This run uses the ASAP7 PDK with modified .lib files. The gates' delay, capacitance and power values were changed, so the results differ from those of the original ASAP7. The other PDK files (.lef, .gds, wire RC) are unchanged.

## src/rtl/clk_ctrl_pkg.sv

```systemverilog
`default_nettype none
// ============================================================================
// Module   : clk_ctrl_pkg
// Purpose  : Shared encodings for the clock-enable scheduler: operating mode
//            codes, FSM state enum, counter widths and the mode-to-state
//            mapping helpers used by clk_step_ctrl.
// Ports    : (package, none)
// Revision : 1.0 - initial release
// ============================================================================
package clk_ctrl_pkg;

    localparam logic [1:0] MODE_HALT  = 2'b00;
    localparam logic [1:0] MODE_RUN   = 2'b01;
    localparam logic [1:0] MODE_STEP  = 2'b10;
    localparam logic [1:0] MODE_BURST = 2'b11;

    localparam int TICK_CNT_W = 16;
    localparam int BURST_W    = 8;

    typedef enum logic [2:0] {
        S_HALT       = 3'd0,
        S_RUN        = 3'd1,
        S_STEP       = 3'd2,
        S_BURST_IDLE = 3'd3,
        S_BURST_ACT  = 3'd4
    } state_e;

    // State entered when the mode input selects a given mode.
    function automatic state_e mode_home(input logic [1:0] m);
        case (m)
            MODE_HALT: return S_HALT;
            MODE_RUN:  return S_RUN;
            MODE_STEP: return S_STEP;
            default:   return S_BURST_IDLE;
        endcase
    endfunction

    // True when state s already belongs to mode m (BURST owns two states).
    function automatic logic state_owned_by(input state_e s, input logic [1:0] m);
        if (m == MODE_BURST) begin
            return (s == S_BURST_IDLE) || (s == S_BURST_ACT);
        end
        return s == mode_home(m);
    endfunction

endpackage
`default_nettype wire

```

## src/rtl/btn_debounce.sv

```systemverilog
`default_nettype none
// ============================================================================
// Module   : btn_debounce
// Purpose  : Two-flop synchronizer plus counter debouncer for a raw push
//            button, with a one-cycle pulse on the debounced rising edge.
// Ports    : clk, rst_n  - clock / async active-low reset
//            btn         - raw asynchronous button, active-high
//            level       - debounced button level
//            rise        - one-cycle pulse when level goes 0 -> 1
// Revision : 1.0 - initial release
// ============================================================================
module btn_debounce #(
    parameter int DEB_CYCLES = 1000000,
    parameter int DEB_W      = 20
) (
    input  logic clk,
    input  logic rst_n,
    input  logic btn,
    output logic level,
    output logic rise
);

    localparam logic [DEB_W-1:0] DEB_LAST = DEB_W'(DEB_CYCLES - 1);

    logic             sync1;
    logic             sync2;
    logic [DEB_W-1:0] deb_cnt;

    // deb_cnt holds the number of earlier consecutive disagreeing cycles, so
    // the level flips on the DEB_CYCLES-th disagreeing cycle.
    always_ff @(posedge clk or negedge rst_n) begin
        if (!rst_n) begin
            sync1   <= 1'b0;
            sync2   <= 1'b0;
            deb_cnt <= '0;
            level   <= 1'b0;
            rise    <= 1'b0;
        end else begin
            sync1 <= btn;
            sync2 <= sync1;
            rise  <= 1'b0;
            if (sync2 == level) begin
                deb_cnt <= '0;
            end else if (deb_cnt == DEB_LAST) begin
                deb_cnt <= '0;
                level   <= sync2;
                rise    <= sync2;
            end else begin
                deb_cnt <= deb_cnt + 1'b1;
            end
        end
    end

endmodule
`default_nettype wire

```

## src/rtl/clk_step_ctrl.sv

```systemverilog
`default_nettype none
// ============================================================================
// Module   : clk_step_ctrl
// Purpose  : Clock-enable scheduler for the mini core. Issues single-cycle
//            cpu_ce pulses in HALT / RUN / STEP / BURST modes.
// Ports    : CLK, RST_N  - clock / async active-low reset
//            mode        - 00 HALT, 01 RUN, 10 STEP, 11 BURST
//            div_period  - RUN/BURST tick period minus one
//            step_btn    - raw push button
//            burst_len   - pulses per burst (latched at burst start)
//            tick_clr    - synchronous clear of tick_count
//            cpu_ce      - registered one-cycle enable to the core
//            tick_count  - wrapping count of cpu_ce pulses
//            busy        - burst in progress
//            state_o     - current FSM state for debug LEDs
// Revision : 1.0 - initial release
// ============================================================================
module clk_step_ctrl
    import clk_ctrl_pkg::*;
#(
    parameter int DIV_W      = 28,
    parameter int DEB_CYCLES = 1000000,
    parameter int DEB_W      = 20
) (
    input  logic                  CLK,
    input  logic                  RST_N,
    input  logic [1:0]            mode,
    input  logic [DIV_W-1:0]      div_period,
    input  logic                  step_btn,
    input  logic [BURST_W-1:0]    burst_len,
    input  logic                  tick_clr,
    output logic                  cpu_ce,
    output logic [TICK_CNT_W-1:0] tick_count,
    output logic                  busy,
    output logic [2:0]            state_o
);

    state_e             state, state_nxt;
    logic [DIV_W-1:0]   prescaler, presc_nxt;
    logic [BURST_W-1:0] remaining, rem_nxt;
    logic               busy_nxt;
    logic               ce_nxt;
    logic               tick;
    logic               btn_level;
    logic               btn_rise;
    logic               step_req;

    btn_debounce #(
        .DEB_CYCLES (DEB_CYCLES),
        .DEB_W      (DEB_W)
    ) u_btn_debounce (
        .clk   (CLK),
        .rst_n (RST_N),
        .btn   (step_btn),
        .level (btn_level),
        .rise  (btn_rise)
    );

    // rise is only ever asserted together with the new high level.
    assign step_req = btn_rise & btn_level;

    // ">=" rather than "==" so that lowering div_period below the current
    // count fires immediately instead of wrapping the prescaler.
    assign tick = (prescaler >= div_period);

    always_comb begin
        state_nxt = state;
        presc_nxt = '0;
        rem_nxt   = remaining;
        busy_nxt  = busy;
        ce_nxt    = 1'b0;

        if (!state_owned_by(state, mode)) begin
            // Mode change: jump to the new mode's state, abort any burst.
            state_nxt = mode_home(mode);
            busy_nxt  = 1'b0;
        end else begin
            case (state)
                S_RUN: begin
                    ce_nxt    = tick;
                    presc_nxt = tick ? '0 : prescaler + 1'b1;
                end
                S_STEP: begin
                    ce_nxt = step_req;
                end
                S_BURST_IDLE: begin
                    if (step_req && (burst_len != '0)) begin
                        rem_nxt   = burst_len;
                        busy_nxt  = 1'b1;
                        state_nxt = S_BURST_ACT;
                    end
                end
                S_BURST_ACT: begin
                    ce_nxt    = tick;
                    presc_nxt = tick ? '0 : prescaler + 1'b1;
                    if (tick) begin
                        rem_nxt = remaining - 1'b1;
                        if (remaining == BURST_W'(1)) begin
                            state_nxt = S_BURST_IDLE;
                            busy_nxt  = 1'b0;
                        end
                    end
                end
                default: begin
                end
            endcase
        end
    end

    always_ff @(posedge CLK or negedge RST_N) begin
        if (!RST_N) begin
            state     <= S_HALT;
            prescaler <= '0;
            remaining <= '0;
            busy      <= 1'b0;
            cpu_ce    <= 1'b0;
        end else begin
            state     <= state_nxt;
            prescaler <= presc_nxt;
            remaining <= rem_nxt;
            busy      <= busy_nxt;
            cpu_ce    <= ce_nxt;
        end
    end

    // Clear wins over a simultaneous pulse.
    always_ff @(posedge CLK or negedge RST_N) begin
        if (!RST_N) begin
            tick_count <= '0;
        end else if (tick_clr) begin
            tick_count <= '0;
        end else if (cpu_ce) begin
            tick_count <= tick_count + 1'b1;
        end
    end

    assign state_o = state;

endmodule
`default_nettype wire

```

## config.mk

```make
export PLATFORM = asap7
export DESIGN_NAME = clk_step_ctrl
export DESIGN_NICKNAME = d
export VERILOG_FILES = /design/src/rtl/clk_ctrl_pkg.sv /design/src/rtl/btn_debounce.sv /design/src/rtl/clk_step_ctrl.sv
export SDC_FILE = /design/constraint.sdc
export NUM_CORES = 1
export LEC_CHECK = 0
export BUFFER_PORTS_ARGS = -buffer_cell BUFx4_ASAP7_75t_R
export CAP_MARGIN = 10
export CORE_ASPECT_RATIO = 0.75
export CORE_MARGIN = 1
export CORE_UTILIZATION = 30
export CORNER = TC
export CTS_CLUSTER_SIZE = 8
export DETAILED_ROUTE_END_ITERATION = 12
export PLACE_DENSITY = 0.55
export SYNTH_ARGS = -nofsm -noshare
export SYNTH_HDL_FRONTEND = slang
export SYNTH_SLANG_ARGS = --single-unit
export TC_NLDM_LIB_FILES = /design/modified/asap7sc7p5t_AO_RVT_TT_nldm_211120.lib /design/modified/asap7sc7p5t_INVBUF_RVT_TT_nldm_220122.lib /design/modified/asap7sc7p5t_OA_RVT_TT_nldm_211120.lib /design/modified/asap7sc7p5t_SIMPLE_RVT_TT_nldm_211120.lib /design/modified/asap7sc7p5t_SEQ_RVT_TT_nldm_220123.lib
```

## constraint.sdc

```tcl
# times in ps, capacitances in fF
create_clock -name CLK -period 1089 [get_ports CLK]
set_input_delay 163.35 -clock CLK [delete_from_list [all_inputs] [get_ports CLK]]
set_output_delay 163.35 -clock CLK [all_outputs]
set_load 5 [all_outputs]
```

## asap7_excerpts/config.mk

```make
# From asap7/config.mk (excerpt)
# A value set with ?= is a default, which the design's own settings replace.
export DONT_USE_CELLS          = *x1p*_ASAP7* *xp*_ASAP7*
export DONT_USE_CELLS          += SDF* ICG*
export PLACE_DENSITY ?= 0.60
export MIN_ROUTING_LAYER       ?= M2
export MIN_CLK_ROUTING_LAYER   ?= M4
export MAX_ROUTING_LAYER       ?= M7
```

## asap7_excerpts/tech.lef

```lef
# From asap7/lef/asap7_tech_1x_201209.lef (excerpt)
LAYER M1
  TYPE ROUTING ;
  DIRECTION VERTICAL ;
  PITCH 0.036 ;
  WIDTH 0.018 ;
END M1
LAYER M2
  TYPE ROUTING ;
  DIRECTION HORIZONTAL ;
  WIDTH 0.018 ;
  PITCH 0.045 0.036 ;
END M2
LAYER M3
  TYPE ROUTING ;
  DIRECTION VERTICAL ;
  PITCH 0.036 ;
  WIDTH 0.018 ;
END M3
LAYER M4
  TYPE ROUTING ;
  DIRECTION HORIZONTAL ;
  PITCH 0.048 ;
  WIDTH 0.024 ;
END M4
LAYER M5
  TYPE ROUTING ;
  DIRECTION VERTICAL ;
  PITCH 0.048 ;
  WIDTH 0.024 ;
END M5
LAYER M6
  TYPE ROUTING ;
  DIRECTION HORIZONTAL ;
  PITCH 0.064 ;
  WIDTH 0.032 ;
END M6
LAYER M7
  TYPE ROUTING ;
  DIRECTION VERTICAL ;
  PITCH 0.064 ;
  WIDTH 0.032 ;
  TYPE ROUTING ;
  DIRECTION VERTICAL ;
END M7
# From asap7/lef/asap7sc7p5t_28_R_1x_220121a.lef (excerpt)
SITE asap7sc7p5t
  CLASS CORE ;
  SIZE 0.054 BY 0.270 ;
END asap7sc7p5t
```

## asap7_excerpts/setRC.tcl

```tcl
# From asap7/setRC.tcl (excerpt)
# kohm/um and fF/um, for estimates until the routed wires are extracted.
set_layer_rc -layer M2 -resistance 4.62311E-02 -capacitance 1.84542E-01
set_layer_rc -layer M3 -resistance 3.63251E-02 -capacitance 1.53955E-01
set_layer_rc -layer M4 -resistance 2.03083E-02 -capacitance 1.89434E-01
set_layer_rc -layer M5 -resistance 1.93005E-02 -capacitance 1.71593E-01
set_layer_rc -layer M6 -resistance 1.18619E-02 -capacitance 1.76146E-01
set_layer_rc -layer M7 -resistance 1.25311E-02 -capacitance 1.47030E-01
set_wire_rc -signal -resistance 3.23151E-02 -capacitance 1.73323E-01
set_wire_rc -clock -resistance 5.13971E-02 -capacitance 1.44549E-01
```

## asap7_excerpts/modified/cells.lib

```liberty
/* modified .lib (not the original values) */
/* An excerpt, not the whole library; the values are the modified ones that the flow read. Cells:
   for some kinds of gate, the type with the most total area after synthesis of the first run. Some
   cells of the worst setup path after layout of the first run are included. Delay tables are given
   for some arcs of that path, cut to the rows and columns near its slews and loads. Where several
   tables fit an arc's edges, the slowest sets its delay; tables that set no delay on this path are
   left out. Further tables are examples, with their first few index points only. Units and nominal
   conditions, the same in each file, are given once. Everything else is left out. */
/* /design/modified/asap7sc7p5t_AO_RVT_TT_nldm_211120.lib (modified) */
library (asap7sc7p5t_AO_RVT_TT_nldm_211120) {
  delay_model : table_lookup;
  capacitive_load_unit (1,ff);
  leakage_power_unit : "1pW";
  time_unit : "1ps";
  voltage_unit : "1V";
  input_threshold_pct_fall : 50;
  input_threshold_pct_rise : 50;
  nom_voltage : 0.7;
  output_threshold_pct_fall : 50;
  output_threshold_pct_rise : 50;
  slew_lower_threshold_pct_fall : 10;
  slew_lower_threshold_pct_rise : 10;
  slew_upper_threshold_pct_fall : 90;
  slew_upper_threshold_pct_rise : 90;
  lu_table_template (delay_template_7x7_x1) {
    variable_1 : input_net_transition;
    variable_2 : total_output_net_capacitance;
  }
  cell (AO21x1_ASAP7_75t_R) {
    area : 0.08748;
    leakage_power () {
      value : 104.346;
    }
    pin (Y) {
      direction : output;
      function : "(A1 * A2) + (B)";
      timing () {
        related_pin : "A1";
        timing_sense : positive_unate;
        timing_type : combinational;
        cell_rise (delay_template_7x7_x1) {
          index_1 ("5, 10");
          index_2 ("0.72, 1.44");
          values ( \
            "18.6796, 22.346", \
            "19.9208, 23.5854" \
          );
        }
      }
    }
    pin (A1) {
      direction : input;
      capacitance : 0.572706;
    }
    pin (A2) {
      direction : input;
      capacitance : 0.587121;
    }
    pin (B) {
      direction : input;
      capacitance : 0.587859;
    }
  }
}
/* /design/modified/asap7sc7p5t_INVBUF_RVT_TT_nldm_220122.lib (modified) */
library (asap7sc7p5t_INVBUF_RVT_TT_nldm_211120) {
  lu_table_template (delay_template_7x7_x1) {
    variable_1 : input_net_transition;
    variable_2 : total_output_net_capacitance;
  }
  cell (BUFx2_ASAP7_75t_R) {
    area : 0.0729;
    leakage_power () {
      value : 136.426;
    }
    pin (Y) {
      direction : output;
      function : "A";
      timing () {
        related_pin : "A";
        timing_sense : positive_unate;
        timing_type : combinational;
        cell_rise (delay_template_7x7_x1) {
          index_1 ("5, 10, 20");
          index_2 ("1.44, 2.88");
          values ( \
            "21.5953, 25.8233", \
            "23.8621, 28.0014", \
            "27.9817, 32.1489" \
          );
        }
      }
    }
    pin (A) {
      direction : input;
      capacitance : 0.560993;
    }
  }
  cell (INVx1_ASAP7_75t_R) {
    area : 0.04374;
    leakage_power () {
      value : 78.273;
    }
    pin (Y) {
      direction : output;
      function : "!A";
      timing () {
        related_pin : "A";
        timing_sense : negative_unate;
        timing_type : combinational;
        cell_rise (delay_template_7x7_x1) {
          index_1 ("5, 10, 20");
          index_2 ("0.72, 1.44, 2.88");
          values ( \
            "6.76901, 9.64443, 15.264", \
            "8.52537, 11.3836, 16.9666", \
            "11.3613, 14.9632, 20.7413" \
          );
        }
      }
    }
    pin (A) {
      direction : input;
      capacitance : 0.495942;
    }
  }
}
/* /design/modified/asap7sc7p5t_OA_RVT_TT_nldm_211120.lib (modified) */
library (asap7sc7p5t_OA_RVT_TT_nldm_211120) {
  lu_table_template (delay_template_7x7_x1) {
    variable_1 : input_net_transition;
    variable_2 : total_output_net_capacitance;
  }
  cell (OAI21x1_ASAP7_75t_R) {
    area : 0.11664;
    leakage_power () {
      value : 114.87;
    }
    pin (Y) {
      direction : output;
      function : "(!A1 * !A2) + (!B)";
      timing () {
        related_pin : "A1";
        timing_sense : negative_unate;
        timing_type : combinational;
        cell_rise (delay_template_7x7_x1) {
          index_1 ("5, 10, 20");
          index_2 ("0.72, 1.44, 2.88");
          values ( \
            "11.8813, 15.1586, 21.6628", \
            "13.6259, 16.936, 23.4813", \
            "17.2445, 20.7264, 27.2944" \
          );
        }
      }
    }
    pin (A1) {
      direction : input;
      capacitance : 1.01228;
    }
    pin (A2) {
      direction : input;
      capacitance : 0.866772;
    }
    pin (B) {
      direction : input;
      capacitance : 1.13813;
    }
  }
}
/* /design/modified/asap7sc7p5t_SIMPLE_RVT_TT_nldm_211120.lib (modified) */
library (asap7sc7p5t_SIMPLE_RVT_TT_nldm_211120) {
  lu_table_template (delay_template_7x7_x1) {
    variable_1 : input_net_transition;
    variable_2 : total_output_net_capacitance;
  }
  power_lut_template (power_template_7x7_x1) {
    variable_1 : input_transition_time;
    variable_2 : total_output_net_capacitance;
  }
  cell (AND2x4_ASAP7_75t_R) {
    area : 0.1458;
    pin (Y) {
      direction : output;
      function : "(A * B)";
      timing () {
        related_pin : "B";
        timing_sense : positive_unate;
        timing_type : combinational;
        cell_rise (delay_template_7x7_x1) {
          index_1 ("10, 20");
          index_2 ("2.88, 5.76, 11.52");
          values ( \
            "25.0218, 29.4613, 37.2502", \
            "28.9876, 33.4158, 41.2035" \
          );
        }
      }
    }
    pin (A) {
      direction : input;
      capacitance : 0.961451;
    }
    pin (B) {
      direction : input;
      capacitance : 0.927232;
    }
  }
  cell (AND3x1_ASAP7_75t_R) {
    area : 0.08748;
    leakage_power () {
      value : 76.5776;
    }
    pin (Y) {
      direction : output;
      function : "(A * B * C)";
      internal_power () {
        related_pin : "C";
        rise_power (power_template_7x7_x1) {
          index_1 ("5, 10");
          index_2 ("0.72, 1.44, 2.88");
          values ( \
            "0.0913423, 0.0953268, 0.0996094", \
            "0.0883386, 0.0921405, 0.0964487" \
          );
        }
      }
    }
    pin (A) {
      direction : input;
      capacitance : 0.55437;
    }
    pin (B) {
      direction : input;
      capacitance : 0.519834;
    }
    pin (C) {
      direction : input;
      capacitance : 0.519153;
    }
  }
  cell (MAJx2_ASAP7_75t_R) {
    area : 0.13122;
    leakage_power () {
      value : 277.264;
    }
    pin (Y) {
      direction : output;
      function : "(A * B) + (A * C) + (B * C)";
      timing () {
        related_pin : "A";
        timing_sense : positive_unate;
        timing_type : combinational;
        cell_rise (delay_template_7x7_x1) {
          index_1 ("5, 10");
          index_2 ("1.44, 2.88");
          values ( \
            "25.5136, 30.0409", \
            "27.2504, 31.7687" \
          );
        }
      }
    }
    pin (A) {
      direction : input;
      capacitance : 0.466142;
    }
    pin (B) {
      direction : input;
      capacitance : 0.879614;
    }
    pin (C) {
      direction : input;
      capacitance : 0.748028;
    }
  }
  cell (NAND2x1_ASAP7_75t_R) {
    area : 0.08748;
    leakage_power () {
      value : 108.57;
    }
    pin (Y) {
      direction : output;
      function : "(!A) + (!B)";
      timing () {
        related_pin : "A";
        timing_sense : negative_unate;
        timing_type : combinational;
        cell_rise (delay_template_7x7_x1) {
          index_1 ("5, 10, 20");
          index_2 ("0.72, 1.44");
          values ( \
            "12.245, 15.7427", \
            "14.2691, 17.8817", \
            "18.5858, 22.1303" \
          );
        }
      }
    }
    pin (A) {
      direction : input;
      capacitance : 0.752539;
    }
    pin (B) {
      direction : input;
      capacitance : 0.752652;
    }
  }
  cell (NOR2x1_ASAP7_75t_R) {
    area : 0.08748;
    leakage_power () {
      value : 76.3184;
    }
    pin (Y) {
      direction : output;
      function : "(!A * !B)";
      timing () {
        related_pin : "A";
        timing_sense : negative_unate;
        timing_type : combinational;
        cell_rise (delay_template_7x7_x1) {
          index_1 ("5, 10");
          index_2 ("0.72, 1.44");
          values ( \
            "13.0096, 16.9424", \
            "15.1173, 19.0811" \
          );
        }
      }
    }
    pin (A) {
      direction : input;
      capacitance : 0.941278;
    }
    pin (B) {
      direction : input;
      capacitance : 0.956149;
    }
  }
  cell (OR3x1_ASAP7_75t_R) {
    area : 0.08748;
    leakage_power () {
      value : 96.8108;
    }
    pin (Y) {
      direction : output;
      function : "(A) + (B) + (C)";
      timing () {
        related_pin : "C";
        timing_sense : positive_unate;
        timing_type : combinational;
        cell_fall (delay_template_7x7_x1) {
          index_1 ("10, 20, 40, 80, 160");
          index_2 ("1.44, 2.88, 5.76");
          values ( \
            "35.6112, 42.0969, 53.283", \
            "37.8822, 44.3411, 55.5637", \
            "41.9406, 48.4442, 59.6352", \
            "47.8644, 54.5938, 65.9793", \
            "56.6689, 63.77, 75.5763" \
          );
        }
      }
    }
    pin (A) {
      direction : input;
      capacitance : 0.567849;
    }
    pin (B) {
      direction : input;
      capacitance : 0.53094;
    }
    pin (C) {
      direction : input;
      capacitance : 0.531214;
    }
  }
  cell (OR5x1_ASAP7_75t_R) {
    area : 0.11664;
    pin (Y) {
      direction : output;
      function : "(A) + (B) + (C) + (D) + (E)";
      timing () {
        related_pin : "D";
        timing_sense : positive_unate;
        timing_type : combinational;
        cell_fall (delay_template_7x7_x1) {
          index_1 ("40, 80, 160");
          index_2 ("1.44, 2.88, 5.76, 11.52");
          values ( \
            "60.9693, 68.8799, 81.8068, 104.218", \
            "67.0472, 75.1413, 88.2125, 110.683", \
            "75.7449, 84.1084, 97.5206, 120.409" \
          );
        }
      }
      timing () {
        related_pin : "E";
        timing_sense : positive_unate;
        timing_type : combinational;
        cell_fall (delay_template_7x7_x1) {
          index_1 ("40, 80, 160");
          index_2 ("2.88, 5.76");
          values ( \
            "69.1657, 82.0907", \
            "74.6514, 87.6953", \
            "81.9073, 95.2536" \
          );
        }
      }
    }
    pin (A) {
      direction : input;
      capacitance : 0.495995;
    }
    pin (B) {
      direction : input;
      capacitance : 0.45088;
    }
    pin (C) {
      direction : input;
      capacitance : 0.449286;
    }
    pin (D) {
      direction : input;
      capacitance : 0.449891;
    }
    pin (E) {
      direction : input;
      capacitance : 0.485706;
    }
  }
  cell (TIEHIx1_ASAP7_75t_R) {
    area : 0.04374;
    leakage_power () {
      value : 1.02589;
    }
    pin (H) {
      direction : output;
      function : "1";
    }
  }
  cell (XOR2x2_ASAP7_75t_R) {
    area : 0.16038;
    leakage_power () {
      value : 201.008;
    }
    pin (Y) {
      direction : output;
      function : "(A * !B) + (!A * B)";
      timing () {
        related_pin : "B";
        timing_sense : negative_unate;
        timing_type : combinational;
        when : "A";
        cell_rise (delay_template_7x7_x1) {
          index_1 ("10, 20, 40");
          index_2 ("1.44, 2.88");
          values ( \
            "35.9886, 39.9688", \
            "39.6264, 43.606", \
            "45.7965, 49.8452" \
          );
        }
      }
      internal_power () {
        related_pin : "B";
        when : "!A";
        rise_power (power_template_7x7_x1) {
          index_1 ("5, 10");
          index_2 ("1.44, 2.88, 5.76");
          values ( \
            "0.283224, 0.292082, 0.303405", \
            "0.279216, 0.288563, 0.300043" \
          );
        }
      }
    }
    pin (A) {
      direction : input;
      capacitance : 0.994504;
    }
    pin (B) {
      direction : input;
      capacitance : 1.04979;
    }
  }
}
/* /design/modified/asap7sc7p5t_SEQ_RVT_TT_nldm_220123.lib (modified) */
library (asap7sc7p5t_SEQ_RVT_TT_nldm_220123) {
  lu_table_template (delay_template_7x7) {
    variable_1 : input_net_transition;
    variable_2 : total_output_net_capacitance;
  }
  power_lut_template (passive_power_template_7x1) {
    variable_1 : input_transition_time;
  }
  cell (DFFASRHQNx1_ASAP7_75t_R) {
    area : 0.37908;
    leakage_power () {
      value : 239.501;
    }
    pin (QN) {
      direction : output;
      function : "IQN";
      timing () {
        related_pin : "CLK";
        timing_sense : non_unate;
        timing_type : rising_edge;
        cell_fall (delay_template_7x7) {
          index_1 ("10, 20, 40, 80");
          index_2 ("2.88, 5.76");
          values ( \
            "63.4298, 75.7845", \
            "66.5217, 78.8787", \
            "71.736, 84.0966", \
            "79.2991, 91.6632" \
          );
        }
      }
    }
    pin (CLK) {
      direction : input;
      capacitance : 0.467528;
      internal_power () {
        when : "(!D * !RESETN * !SETN * !QN)";
        rise_power (passive_power_template_7x1) {
          index_1 ("5, 10, 20");
          values ( \
            "0.355129, 0.351264, 0.344773" \
          );
        }
      }
    }
    pin (D) {
      direction : input;
      capacitance : 0.567296;
    }
    pin (RESETN) {
      direction : input;
      capacitance : 0.747188;
    }
    pin (SETN) {
      direction : input;
      capacitance : 1.09024;
    }
    ff (IQN,IQNN) {
      clear : "!SETN";
      clocked_on : "CLK";
      next_state : "!D";
      preset : "!RESETN";
    }
  }
}
```

(results with the modified .lib)
==> Use of the excerpt's cells after synthesis of the first run <==
{ "synth_cell_usage": {"columns": ["cell", "n", "area_um2"], "rows": [
  ["DFFASRHQNx1", 80, 30.326],
  ["AND3x1", 57, 4.986],
  ["XOR2x2", 23, 3.689],
  ["NAND2x1", 41, 3.587],
  ["OR3x1", 28, 2.449],
  ["OAI21x1", 19, 2.216],
  ["INVx1", 49, 2.143],
  ["OR5x1", 14, 1.633],
  ["NOR2x1", 12, 1.050],
  ["BUFx2", 12, 0.875],
  ["AO21x1", 7, 0.612],
  ["MAJx2", 4, 0.525],
  ["AND2x4", 2, 0.292],
  ["TIEHIx1", 1, 0.044],
  ["types not in the excerpt (19)", 138, 15.499],
  ["total", 487, 69.926]
]} }

==> Cell delays on the worst setup path of the routed design of the first run <==
Loads are pin plus wire capacitance. Wire resistance can move a delay away from a plain table lookup.
{ "layout_path_start": {"path_kind": "flip-flop to flip-flop", "launch_clock_arrival_ps": 84.1} }
{ "layout_arcs": {"columns": ["cell", "arc", "edge_in_out", "wire_delay_in_ps", "input_transition_ps", "load_fF", "arc_delay_ps"], "rows": [
  ["DFFASRHQNx1", "CLK to QN", "rise to fall", 0.0, 33.4, 4.43, 76.4],
  ["OR5x1", "E to Y", "fall to fall", 0.5, 46.7, 4.48, 77.0],
  ["OR5x1", "D to Y", "fall to fall", 0.7, 48.9, 4.81, 78.6],
  ["OR5x1", "D to Y", "fall to fall", 0.7, 51.7, 5.00, 79.8],
  ["OR3x1", "C to Y", "fall to fall", 1.0, 52.9, 3.48, 52.6],
  ["OR3x1", "C to Y", "fall to fall", 0.3, 34.6, 1.97, 43.1],
  ["XOR2x2", "B to Y", "fall to rise", 0.3, 23.8, 1.13, 39.9],
  ["AND2x4", "B to Y", "rise to rise", 0.1, 12.5, 0.76, 22.7]
]} }
{ "layout_capture": {"t_arrival_ps": 557.9, "t_required_ps": 1156.6, "setup_slack_ps": 598.7} }

(results with the modified .lib)
==> results.md, run 1 <==
Cells and area:
- The number of nets in the final layout is 668.
- The repair_antennas step left the layout with diodes totalling 0.
- The layout-stage area growth over the synthesis result is 18.7%.
- Once layout is complete, the utilization of the core stands at 36.5%.
- Of the cells placed in the final design, the portion with a size suffix greater than 1 is 29.7%.
- The layout has 1086 filler cells.

Worst setup path:
- Among all stages on the critical path, the largest delay is contributed by OR5x1.
- The count of buffering cells on the critical path with inverters included is 0.
- The largest fanout of any net on the critical path is 7.
- Data on the critical path is required at its endpoint by 1157 ps.
- The cell occurring most often along the worst timing path is OR5x1.
- The data arrival time at the worst-slack endpoint is 558 ps.
- On the worst path, the slowest cell contributes a delay of 80 ps.
- The critical path in this run is classified as reg -> reg.
- The worst setup path is captured at a flip-flop.
- The cell family contributing the most delay on the critical path is simple AND/OR/NAND/NOR gates.
- Walking the worst path, the cells encountered are OR5x1 -> OR5x1 -> OR5x1 -> OR3x1 -> OR3x1 -> XOR2x2 -> AND2x4.
- The worst setup path is launched from a flip-flop.

Routing:
- The wire length after detailed routing is 1400 um.
- Dividing the detail-routed wire length by the instance count gives 1.92 um.
- The pre-antenna-repair detailed-routing pass consisted of 4 iterations.
- For this run, design rule violations remaining after detail routing come to 0.
- In the routed layout, each cell is associated on average with a via count of 6.98.
- The via count is 5067.
- The number of antenna-violating nets in the routed design is 0.
- For this block, the initial DRC count from the detailed router was 184.

STA:
- Headroom to the max-slew limit came out at 50.8%.
- The final max-slew violation count is 0.
- Adding up every negative setup slack in the final design gives 0 ps.
- The final number of setup-violating endpoints is 0.
- The final worst clock skew is 6.09 ps.
- The final hold violation count was 0.
- The transition at the pin with the smallest max-transition slack is 158 ps.
- The clock period could shrink to 490 ps.
- Setup repair after global routing left no endpoint under its margin.
- The final period utilization is 45.0%.
- Derived from the worst setup path, the maximum achievable clock frequency is 2040 MHz.

Floorplanning:
- In this run the core area contains 48 standard-cell rows.
- The starting density of the core is 30.7%.
- The core area is 227 sq um.
- The die area is 299 sq um.
- In this run the vertical extent of the chip is 15.2 um.
- From left edge to right edge, the die measures 19.6 um.
- The count of pins on the block boundary is 63.

CTS:
- The number of buffers added for setup after CTS is 0.
- The longest clock path from root to sink contains 2 buffers.
- The CTS tree is done.
- For this design, the CTS-stage hold fixing added 0 buffers.
- The H-tree was split into 3 levels.
- Clock tree synthesis inserted a total of 9 buffers.
- Counting every sink on the clock net gives 80.
- The later pin in the worst-skew pair is clocked with a latency of 84 ps.
- Gates resized during post-CTS repair numbered 0.
- The CTS root buffer is BUFx4.
- Clock-pin slew was measured on the worst setup and hold paths at 33 ps.

Placed design:
- The weighted congestion reported at the end of routability-driven placement is 0.567.
- The number of buffers inserted by port buffering is 62.
- Detailed placement ended at an HPWL of 1040 um.

Synthesis:
- The synthesized design contains 80 register bits.
- The most used flip-flop cell after synthesis is DFFASRHQNx1.
- The post-synthesis sequential area ratio is 43.4%.
- Of all flip-flops after synthesis, the portion carrying an async set or reset was 100%.
- After synthesis the cells add up to 69.9 sq um.
- The cell count after synthesis is 487.
- The average instance in the mapped netlist occupies 0.144 sq um.
- For this run, the number of Yosys warnings is 1.
- The number of distinct library cells after synthesis is 33.

Status:
- The flow ran to the end, and the final reports show no timing, DRC or antenna violations.

Power:
- The leakage power figure is 57.5 nW.
- The maximum resistive drop on vdd is 0.678 mV.
- Dividing total power by cell area gives a power density of 1940 mW/mm^2.

Global route:
- The via count of the first global-routing pass came to 4754.
- Global routing used 5.77% of the available tracks.
- The total overflow reported by the global router is 0.
- The first-pass GRT wire length is 2250 um.
- Entering global routing, the biggest net connects 42 pins.

Min path:
- The worst min-delay path category is reg -> reg.

Run:
- The count of maximum capacitance violations is 0.
==> flip-flops by register name, indices dropped and copies added (netlist names) <==
register / count
state_o: 2
busy: 1
cpu_ce: 1
prescaler: 28
remaining: 8
tick_count: 16
u_btn_debounce.deb_cnt: 20
u_btn_debounce.sync2: 1
u_btn_debounce.level: 1
u_btn_debounce.sync1: 1
u_btn_debounce.rise: 1
==> worst paths after layout <==
kind,startpoint,to,slack [ps],cells after the start
max,prescaler[1]$_DFF_PN0_,prescaler[23]$_DFF_PN0_,599,7
min,u_btn_debounce.sync1$_DFF_PN0_,u_btn_debounce.sync2$_DFF_PN0_,42,1
max reg2reg,prescaler[1]$_DFF_PN0_,prescaler[23]$_DFF_PN0_,599,7
min reg2reg,u_btn_debounce.sync1$_DFF_PN0_,u_btn_debounce.sync2$_DFF_PN0_,42,1
max in group asynchronous,RST_N,prescaler[19]$_DFF_PN0_,850,2
min in group asynchronous,RST_N,remaining[6]$_DFFE_PN0P_,102,1
==> power breakdown <==
group / total [mW] / switching (mW) / internal (mW)
registers: 0.0729 / 0.00285 / 0.0700
clock network: 0.0500 / 0.0315 / 0.0185
logic: 0.0378 / 0.0182 / 0.0195
==> cells in the mapped netlist (2+ instances only) <==
cell type    number  area (sq um)
AND2x2           20          1.75
AND2x4            2         0.292
AND3x1           57          4.99
AND4x1           11          1.12
AND5x1            6         0.700
AO21x1            7         0.612
AO221x1           2         0.292
AO32x1            4         0.467
AOI21x1           4         0.467
AOI22x1           2         0.292
BUFx2            12         0.875
BUFx3             2         0.175
DFFASRHQNx1      80          30.3
INVx1            49          2.14
MAJx2             4         0.525
NAND2x1          41          3.59
NAND3x1           2         0.321
NOR2x1           12          1.05
OA211x2           9          1.05
OA21x2            5         0.510
OA22x2            3         0.437
OAI21x1          19          2.22
OAI22x1           5         0.729
OR2x2            24          2.10
OR3x1            28          2.45
OR4x1            18          1.84
OR5x1            14          1.63
XNOR2x2          18          2.89
XOR2x2           23          3.69
==> per-layer routing <==
metal | vias to the layer above | GRT usage, % | share of wire, % | routed length, um
M6 | 0 | 0 | 0 | 0
M2 | 2884 | 14.4 | 43 | 599
M5 | 0 | 1.44 | 2.9 | 41
M1 | 1902 | - | - | -
M7 | - | 0 | 0 | 0
M3 | 235 | 10.6 | 47 | 658
M4 | 46 | 1.83 | 6.9 | 96
==> layout by cell type, fill, tap and decap left out, types with 20 or more instances in the layout <==
cell type,instances
AND2x2,20
AND3x1,57
BUFx4,71
DFFASRHQNx1,80
INVx1,50
NAND2x1,41
OR2x2,24
OR3x1,28
TIEHIx1,80
XOR2x2,23
==> through the flow <==
step / power [mW] / cell area (sq um) / std cells / setup WS [ps] / hold WS (ps)
final: 0.161 / 83.0 / 726 / 599 / 42.2
after CTS: 0.162 / 83.0 / 726 / 600 / 42.3
after floorplan: 0.104 / 73.4 / 566 / 579 / 42.3
after global routing: 0.167 / 83.0 / 726 / 585 / 43.5
after global placement: 0.113 / 81.5 / 711 / 516 / 43.1
after detailed placement: 0.113 / 81.5 / 711 / 514 / 43.6
==> layout make-up <==
cell class	instances	area (sq um)	area share (%)
multi-input combinational	342	36.3	43.7
timing repair buffer	63	6.42	7.73
clock inverter	6	0.525	0.632
tie	80	3.50	4.22
tap	96	2.80	3.37
sequential	80	30.3	36.5
clock buffer	9	0.919	1.11
inverter	50	2.20	2.65
==> worst register-to-register path, stage by stage, from the launching register on <==
cell         delay [ps]
DFFASRHQNx1          76
OR5x1                78
OR5x1                79
OR5x1                81
OR3x1                54
OR3x1                43
XOR2x2               40
AND2x4               23
==> kinds of logic after synthesis <==
logic type,after synthesis,synth area share (%)
buf+inv,64,4.65
flops,80,43.4
xor+xnor,41,9.40
other cells,1,0.0626
fa+ha+maj,4,0.751
compound gates,62,10.6
simple gates,235,31.2
Note: power is estimated with default switching activity, not from simulation.
==> run 2: changes to the inputs <==
--- a/config.mk
+++ b/config.mk
@@ -5,6 +5,7 @@
 export SDC_FILE = /design/constraint.sdc
 export NUM_CORES = 1
 export LEC_CHECK = 0
+export ABC_AREA = 1
 export BUFFER_PORTS_ARGS = -buffer_cell BUFx4_ASAP7_75t_R
 export CAP_MARGIN = 10
 export CORE_ASPECT_RATIO = 0.75
@@ -13,7 +14,7 @@
 export CORNER = TC
 export CTS_CLUSTER_SIZE = 8
 export DETAILED_ROUTE_END_ITERATION = 12
-export PLACE_DENSITY = 0.55
+export PLACE_DENSITY = 0.54
 export SYNTH_ARGS = -nofsm -noshare
 export SYNTH_HDL_FRONTEND = slang
 export SYNTH_SLANG_ARGS = --single-unit
==> constraint.sdc (replaced) <==
# times in ps, capacitances in fF
create_clock -name CLK -period 510 [get_ports CLK]
set_input_delay 76.5 -clock CLK [delete_from_list [all_inputs] [get_ports CLK]]
set_output_delay 76.5 -clock CLK [all_outputs]
set_load 5 [all_outputs]
(results with the modified .lib)
==> run 2 against run 1 <==
  * Area after synthesis rose by 17%
  * Count of clock-buffer cells in the layout did not move
  * Power rose by 140%
  * Die area rose by 15%
  * Global-route usage fell by 0.35 points
  * Final area rose by 14%
  * Critical path type unchanged
==> results.md, run 2 <==
Floorplanning:
- The core area is 267 sq um (+17%).
- The number of rows in the core area was 52 (+8.3%).
- The overall die width came to 21.0 um (+7.2%).
- The vertical extent of the die came to 16.3 um (+7.0%).
- The starting density of the core is 30.6% (-0.15 points).
- The count of pins on the block boundary is 63 (unchanged).
- The die area is 343 sq um (+15%).

STA:
- The final hold violation count came to 0 (unchanged).
- The relative slew slack is 32.2% (-19 points).
- The worst hold slack after final layout is 24.1 ps (-18.1 ps).
- The final number of setup-violating endpoints came to 0 (unchanged).
- The final worst clock skew came to 5.55 ps (-0.535 ps).
- The clock period minus final worst setup slack is 428 ps (-61.9 ps).
- The transition at the pin with the smallest max-transition slack is 217 ps (+59.5 ps).
- The final max-slew violation count is 0 (unchanged).
- The top achievable clock speed was 2330 MHz (+14%).
- Setup repair after global routing left no endpoint under its margin.
- The final period utilization is 84.0% (+39 points).
- The final sum of negative setup slack is 0 ps (unchanged).

CTS:
- The clock network latency to the later pin of the worst-skew pair is 85 ps (about the same).
- The clock edge transition at the registers on the reported setup and hold paths is 31 ps (-3 ps).
- The count of cells resized by post-cts repair is 0 (unchanged).
- CTS placed an instance of BUFx4 at the clock tree root.
- The number of buffers added by the clock tree synthesis step is 9 (unchanged).
- The CTS tree is done.
- The cts-stage hold buffer count came to 1 (+1).
- The total clock sinks is 80 (unchanged).
- The number of buffers added for setup after CTS came to 0 (unchanged).
- The worst-case clock buffer depth is 2 (unchanged).
- The CTS H-tree depth came to 3 (unchanged).

Synthesis:
- The area share of the largest cell type after synthesis was 37.1% (-6.2 points).
- The number of distinct library cells after synthesis came to 34 (+3.0%).
- The dominant register cell in the synthesized netlist is DFFASRHQNx1.
- The flip-flop and latch count after synthesis is 80 (unchanged).
- The synthesized area divided by synthesized cell count is 0.132 sq um (-8.3%).
- INVx1 is the most common cell in the netlist.
- The netlist area before placement came to 81.6 sq um (+17%).
- After synthesis, the cell types taking the most area are DFFASRHQNx1 37%, NAND2x1 9.4%, NOR2x1 7.0%.
- The commonest cells after synthesis are 100 x INVx1, 88 x NAND2x1, 80 x DFFASRHQNx1.
- The share of synthesized flip-flops with an asynchronous set or reset came to 100% (unchanged).
- The cell count after synthesis was 620 (+27%).
- The post-synthesis sequential area ratio came to 37.1% (-6.2 points).
- The total number of yosys warnings is 1 (unchanged).
- The synthesized design spends more area on one cell type than any other, namely DFFASRHQNx1.

Cells and area:
- The final cell utilization of the core is 35.5% (-0.98 points).
- In the layout the commonest cells are 100 x INVx1, 88 x NAND2x1, 80 x DFFASRHQNx1, 80 x TIEHIx1, 71 x BUFx4.
- The register containing the most flip-flops in the final layout is prescaler.
- From synthesis to final layout, the design area changed by 16.1%.
- The antenna cell count is 0 (unchanged).
- The total area of sequential cells is 30.3 sq um (unchanged).
- The largest registers in the layout are prescaler: 28 flops, u_btn_debounce.deb_cnt: 20 flops, tick_count: 16 flops.
- The total area of multi-input combinational cells was 45.1 sq um (+24%).
- The filler cell count was 1322 (+22%).
- The number of flip-flops in the largest register came to 28 (unchanged).
- Leaving out fill and tap cells, the most frequent cell in the layout is INVx1.
- The number of nets in the final layout is 805 (+21%).
- The fraction of final layout cells with drive strength greater than 1 is 22.3% (-7.4 points).
- The count of non-filler cells in the finished layout is 870 (+20%).

Placed design:
- The number of buffers inserted by port buffering is 62 (unchanged).
- The cell total after placement came to 855 (+20%).
- The total half-perimeter wirelength after legalization and detailed placement is 1130 um (+8.8%).
- The weighted congestion reported at the end of routability-driven placement is 0.549 (-3.2%).

Worst setup path:
- The worst path required time came to 579 ps (-578 ps).
- The startpoint type of the worst setup path is a flip-flop.
- The startpoint-to-endpoint class of the critical path is reg -> reg.
- STA classifies the critical path endpoint as a flip-flop.
- The data arrival time at the worst-slack endpoint is 497 ps (-61 ps).
- The largest fanout of any net on the critical path came to 16 (+9).

Run:
- The count of maximum capacitance violations is 0 (unchanged).

Routing:
- The starting DRC count in detailed routing is 71 (-61%).
- The post-detailed-route via-to-cell ratio is 6.13 (-12%).
- The M3 wire length is 630 um (-4.3%).
- The wire length after detailed routing came to 1430 um (+2.1%).
- The detailed-router iteration count before antenna repair is 3 (-1).
- The count of unresolved DRC violations after routing came to 0 (unchanged).
- The via count came to 5330 (+5.2%).
- The detailed-routed wire length on M4 is 84 um (-13%).
- The number of antenna-violating nets in the routed design was 0 (unchanged).
- The top metal layer carrying routed signals is M5.
- The routed length on M2 is 667 um (+11%).
- The detailed-route wire length per cell is 1.64 um (-15%).

Min path:
- The worst min-delay path category is in -> reg.

Global route:
- The total overflow reported by the global router was 0 (unchanged).
- The total routing resource utilization after global routing is 5.42% (-0.35 points).
- The maximum number of pins on one net before global-route repair is 65 (+55%).
- The via count of the first global-routing pass is 5080 (+6.9%).
- The first-pass GRT wire length was 2390 um (+6.5%).

Power:
- The overall power was 387 uW (+140%).
- The leakage power figure is 66.1 nW (+15%).
- The maximum resistive drop on vdd is 1.21 mV (+78%).
- The power per unit of standard cell area is 4090 mW/mm^2 (+110%).

Status:
- The run finished with clean final reports.
[run 2: cell count changes after synthesis, sizes merged, moves of 17 or more]
cell	change
NOR2	+54
NAND2	+55
AND3	-23
AOI21	+21
OR2	-17
AO21	+18
OAI21	+25
INV	+57
[run 2: stage by stage]
stage	area, sq um	worst slack (ps)
global placement	93.4	64.7
global route	94.8	60.4
finish	94.8	81.6
CTS	94.8	76.2
floorplan	85.1	142
detailed placement	93.4	61.4
[run 2: metal layers]
layer / track usage (%) / vias to the layer above
M1: - / 2180
M2: 13.6 / 2956
M3: 9.61 / 151
M4: 2.01 / 43
M5: 1.52 / 0
M6: 0 / 0
M7: 0 / -
[run 2: logic make-up (layout without fill, tap and decap cells)]
group | count (synthesis) | count (layout) | synth area share [%]
simple gates | 272 | 272 | 33.6
buf+inv | 120 | 187 | 7.57
compound gates | 116 | 116 | 15.6
flops | 80 | 80 | 37.1
xor+xnor | 31 | 31 | 6.11
other cells | 1 | 80 | 0.0536
[run 2: power breakdown]
group          switching (mW)  total, mW  internal [mW]
combinational          0.0642      0.124         0.0593
sequential            0.00691      0.163          0.156
clock                  0.0638      0.101         0.0368
total                   0.135      0.387          0.252
[run 2: final timing paths]
check / depth (start not counted) / slack, ps / end / startpoint
hold / removal: 2 / 24 / tick_count[4]$_DFFE_PN0P_ / tick_clr
setup reg to reg: 12 / 82 / prescaler[4]$_DFF_PN0_ / prescaler[23]$_DFF_PN0_
min in group asynchronous: 1 / 25 / tick_count[14]$_DFFE_PN0P_ / RST_N
setup / recovery: 12 / 82 / prescaler[4]$_DFF_PN0_ / prescaler[23]$_DFF_PN0_
hold reg to reg: 1 / 41 / u_btn_debounce.sync2$_DFF_PN0_ / u_btn_debounce.sync1$_DFF_PN0_
max in group asynchronous: 2 / 350 / remaining[5]$_DFFE_PN0P_ / RST_N
[run 2: final cells by class]
| cell class | count | share of cell area [%] |
|---|---|---|
| clock inverter | 5 | 0.400 |
| multi-input combinational | 419 | 47.6 |
| clock buffer | 9 | 0.969 |
| timing repair buffer | 66 | 7.09 |
| tap | 104 | 3.20 |
| sequential | 80 | 32.0 |
| tie | 80 | 3.69 |
| inverter | 107 | 5.05 |
[run 2: worst max-delay path, cell delays in order, from the launching register on]
cell,delay (ps)
DFFASRHQNx1,90
XOR2x1,42
NAND2x1,26
INVx2,14
NAND2x2,18
INVx2,10
NAND2x2,14
NOR2x1,20
OAI21x1,19
NAND2x2,18
NOR2x2,46
BUFx6f,52
AND3x4,39
==> run 3: changes to the inputs <==
==> constraint.sdc (replaced) <==
# times in ps, capacitances in fF
create_clock -name CLK -period 439 [get_ports CLK]
set_input_delay 65.85 -clock CLK [delete_from_list [all_inputs] [get_ports CLK]]
set_output_delay 65.85 -clock CLK [all_outputs]
set_load 5 [all_outputs]
(results with the modified .lib)
==> run 3 against run 2 <==
  * Worst setup slack worse by 54 ps
  * Flip-flop and latch count unchanged
  * Critical path depth is 1 lower
  * Highest routed layer unchanged
  * Fmax grew 4.0%
  * Final cell count rose by 1.0%
  * First-iteration DRC count up 48%
  * Combinational power rose by 19%
  * Clock power up 24%
  * Register-to-register slack got worse by 54 ps
==> results.md, run 3 (same netlist as run 2, synthesis figures left out) <==
Status:
- The run finished with clean final reports.

STA:
- The final period utilization was 93.8% (+9.8 points).
- The final worst clock skew is 6.04 ps (+0.488 ps).
- The final sum of negative setup slack is 0 ps (unchanged).
- The clock period minus final worst setup slack was 412 ps (-16.6 ps).
- The relative slew slack came to 44.2% (+12 points).
- The top achievable clock speed is 2430 MHz (+4.0%).
- The final max-slew violation count is 0 (unchanged).
- The final number of setup-violating endpoints is 0 (unchanged).
- The final hold violation count was 0 (unchanged).
- The transition at the pin with the smallest max-transition slack is 178 ps (-38.6 ps).
- Setup repair after global routing left no endpoint under its margin.

Global route:
- The total routing resource utilization after global routing is 5.37% (-0.056 points).
- The M3 demand-to-capacity share in global routing is 9.44% (-0.18 points).
- The maximum number of pins on one net before global-route repair is 53 (-18%).
- The M2 global-route usage came to 13.7% (+0.14 points).
- The M4 usage in global routing is 1.91% (-0.10 points).
- The via count of the first global-routing pass is 4998 (-1.6%).
- The first-pass GRT wire length is 2370 um (-1.2%).
- The total overflow reported by the global router is 0 (unchanged).
- The most heavily used metal layer in global routing is M2.

Routing:
- The wire length after detailed routing came to 1420 um (-0.14%).
- The detailed-route wire length per cell was 1.62 um (-1.2%).
- The number of antenna-violating nets in the routed design is 0 (unchanged).
- The count of unresolved DRC violations after routing came to 0 (unchanged).
- The starting DRC count in detailed routing came to 105 (+48%).
- The routed length on M2 is 649 um (-2.7%).
- The detailed-router iteration count before antenna repair is 2 (-1).
- The post-detailed-route via-to-cell ratio is 6.14 (+0.15%).
- The M3 wire length is 637 um (+1.1%).
- The detailed-routed wire length on M4 is 94 um (+12%).
- The via count is 5393 (+1.2%).

Min path:
- In this run the worst hold path is classified as in -> async.

Floorplanning:
- The die area came to 343 sq um (unchanged).
- The number of rows in the core area came to 52 (unchanged).
- The overall die width is 21.0 um (unchanged).
- The starting density of the core is 30.6% (unchanged).
- The vertical extent of the die came to 16.3 um (unchanged).
- The core area was 267 sq um (unchanged).
- The count of pins on the block boundary is 63 (unchanged).

Cells and area:
- The largest registers in the layout are prescaler: 28 flops, u_btn_debounce.deb_cnt: 20 flops, tick_count: 16 flops.
- The library cells used most frequently in the layout, excluding fill and tap cells, are 101 x INVx1, 88 x NAND2x1, 80 x DFFASRHQNx1, 80 x TIEHIx1, 71 x BUFx4.
- The library cell used most frequently in the layout, excluding fill and tap cells, is INVx1.
- The number of nets in the final layout is 812 (+0.87%).
- The antenna cell count is 0 (unchanged).
- The filler cell count came to 1351 (+2.2%).
- The fraction of final layout cells with drive strength greater than 1 is 23.1% (+0.77 points).
- The number of flip-flops in the largest register is 28 (unchanged).
- The count of non-filler cells in the finished layout is 879 (+1.0%).
- The register containing the most flip-flops in the final layout is prescaler.
- Relative to the synthesized area, the layout overhead comes to 17.2%.

Worst setup path:
- The setup path with the least slack is of type reg -> reg.
- The cell depth of the worst flop-to-flop path is 11 (-1).
- The data arrival time at the worst-slack endpoint is 478 ps (-19 ps).
- The worst setup path is captured at a flip-flop.
- The worst setup path is launched from a flip-flop.
- The beginning of the worst register-to-register path is prescaler[19]$_DFF_PN0_.
- The register-to-register setup slack is 27 ps (-54 ps).
- The critical path starts at prescaler[19]$_DFF_PN0_.
- The largest fanout of any net on the critical path is 16 (unchanged).
- The endpoint of the worst register-to-register path is remaining[4]$_DFFE_PN0P_.
- The worst path required time came to 505 ps (-73 ps).

Power:
- The power per unit of standard cell area was 4830 mW/mm^2 (+18%).
- The maximum resistive drop on vdd is 1.46 mV (+21%).
- The overall power was 462 uW (+19%).
- The leakage power figure is 68.1 nW (+3.0%).

CTS:
- The clock edge transition at the registers on the reported setup and hold paths is 33 ps (+3 ps).
- The number of buffers added for setup after CTS was 0 (unchanged).
- The CTS H-tree depth was 3 (unchanged).
- The total clock sinks is 80 (unchanged).
- CTS placed an instance of BUFx4 at the clock tree root.
- The clock network latency to the later pin of the worst-skew pair was 86 ps (+2 ps).
- The number of buffers added by the clock tree synthesis step is 9 (unchanged).
- The CTS tree is done.
- The worst-case clock buffer depth came to 2 (unchanged).

Placed design:
- The number of buffers inserted by port buffering was 62 (unchanged).
- The weighted congestion reported at the end of routability-driven placement is 0.538 (-2.0%).
- The cell total after placement came to 862 (+0.82%).
- The total half-perimeter wirelength after legalization and detailed placement came to 1140 um (+0.23%).

Run:
- The count of maximum capacitance violations was 0 (unchanged).
## run 3: cell type report
type	instances	area (sq um)	share of cell area, %
flip-flops and latches	80	30.3	31.7
inverters	107	4.78	5.00
multi-input cells	419	45.1	47.1
tie cells	80	3.50	3.66
clock inverters	7	0.554	0.579
well taps	104	3.03	3.17
clock buffers	9	0.919	0.960
repair buffers	73	7.45	7.79
## run 3: per-stage QoR
stage / setup WS (ps) / cell area, sq um / util (%) / hold slack [ps]
after floorplan: 73.6 / 85.1 / - / 42.3
after global placement: 17.7 / 94.1 / 35.3 / 42.9
after detailed placement: 11.1 / 94.1 / 35.3 / 42.9
after CTS: 27.1 / 95.7 / 35.8 / 5.38
after global routing: 8.45 / 95.7 / 35.8 / 1.84
final: 27.2 / 95.7 / 35.8 / 9.44
## run 3: per-layer routing
metal | part of all wire [%] | vias to the layer above
M2 | 46 | 2966
M4 | 6.6 | 45
M6 | 0 | 0
M5 | 3.0 | 0
M7 | 0 | -
M3 | 45 | 186
M1 | - | 2196
## run 3: where the power goes
part | leakage [nW] | switching, mW | internal (mW)
combinational | 56.2 | 0.0753 | 0.0721
sequential | 9.86 | 0.00801 | 0.181
clock | 2.01 | 0.0792 | 0.0459
## run 3: critical path, stage by stage (launching register included)
cell	delay, ps
DFFASRHQNx1	79
XOR2x2	46
NAND2x1	17
NOR2x1	27
NAND2x1	19
INVx1	12
NAND2x1	13
AOI21x1	19
OAI21x1	19
AOI21x1	88
NAND2x1	29
OAI21x1	15
## run 3: how the worst max path moves through the flow
stage,slack (ps),end
finish,27,remaining[4]$_DFFE_PN0P_
global route,8,remaining[4]$_DFFE_PN0P_
CTS,27,remaining[5]$_DFFE_PN0P_
detailed placement,11,prescaler[9]$_DFF_PN0_
global placement,18,prescaler[2]$_DFF_PN0_
floorplan,74,remaining[7]$_DFFE_PN0P_
## run 3: what timing repair did
action | CTS | global route
hold buffers | 1 | 0
endpoints found under the hold margin | 1 | 0
gates resized for setup | 0 | 0
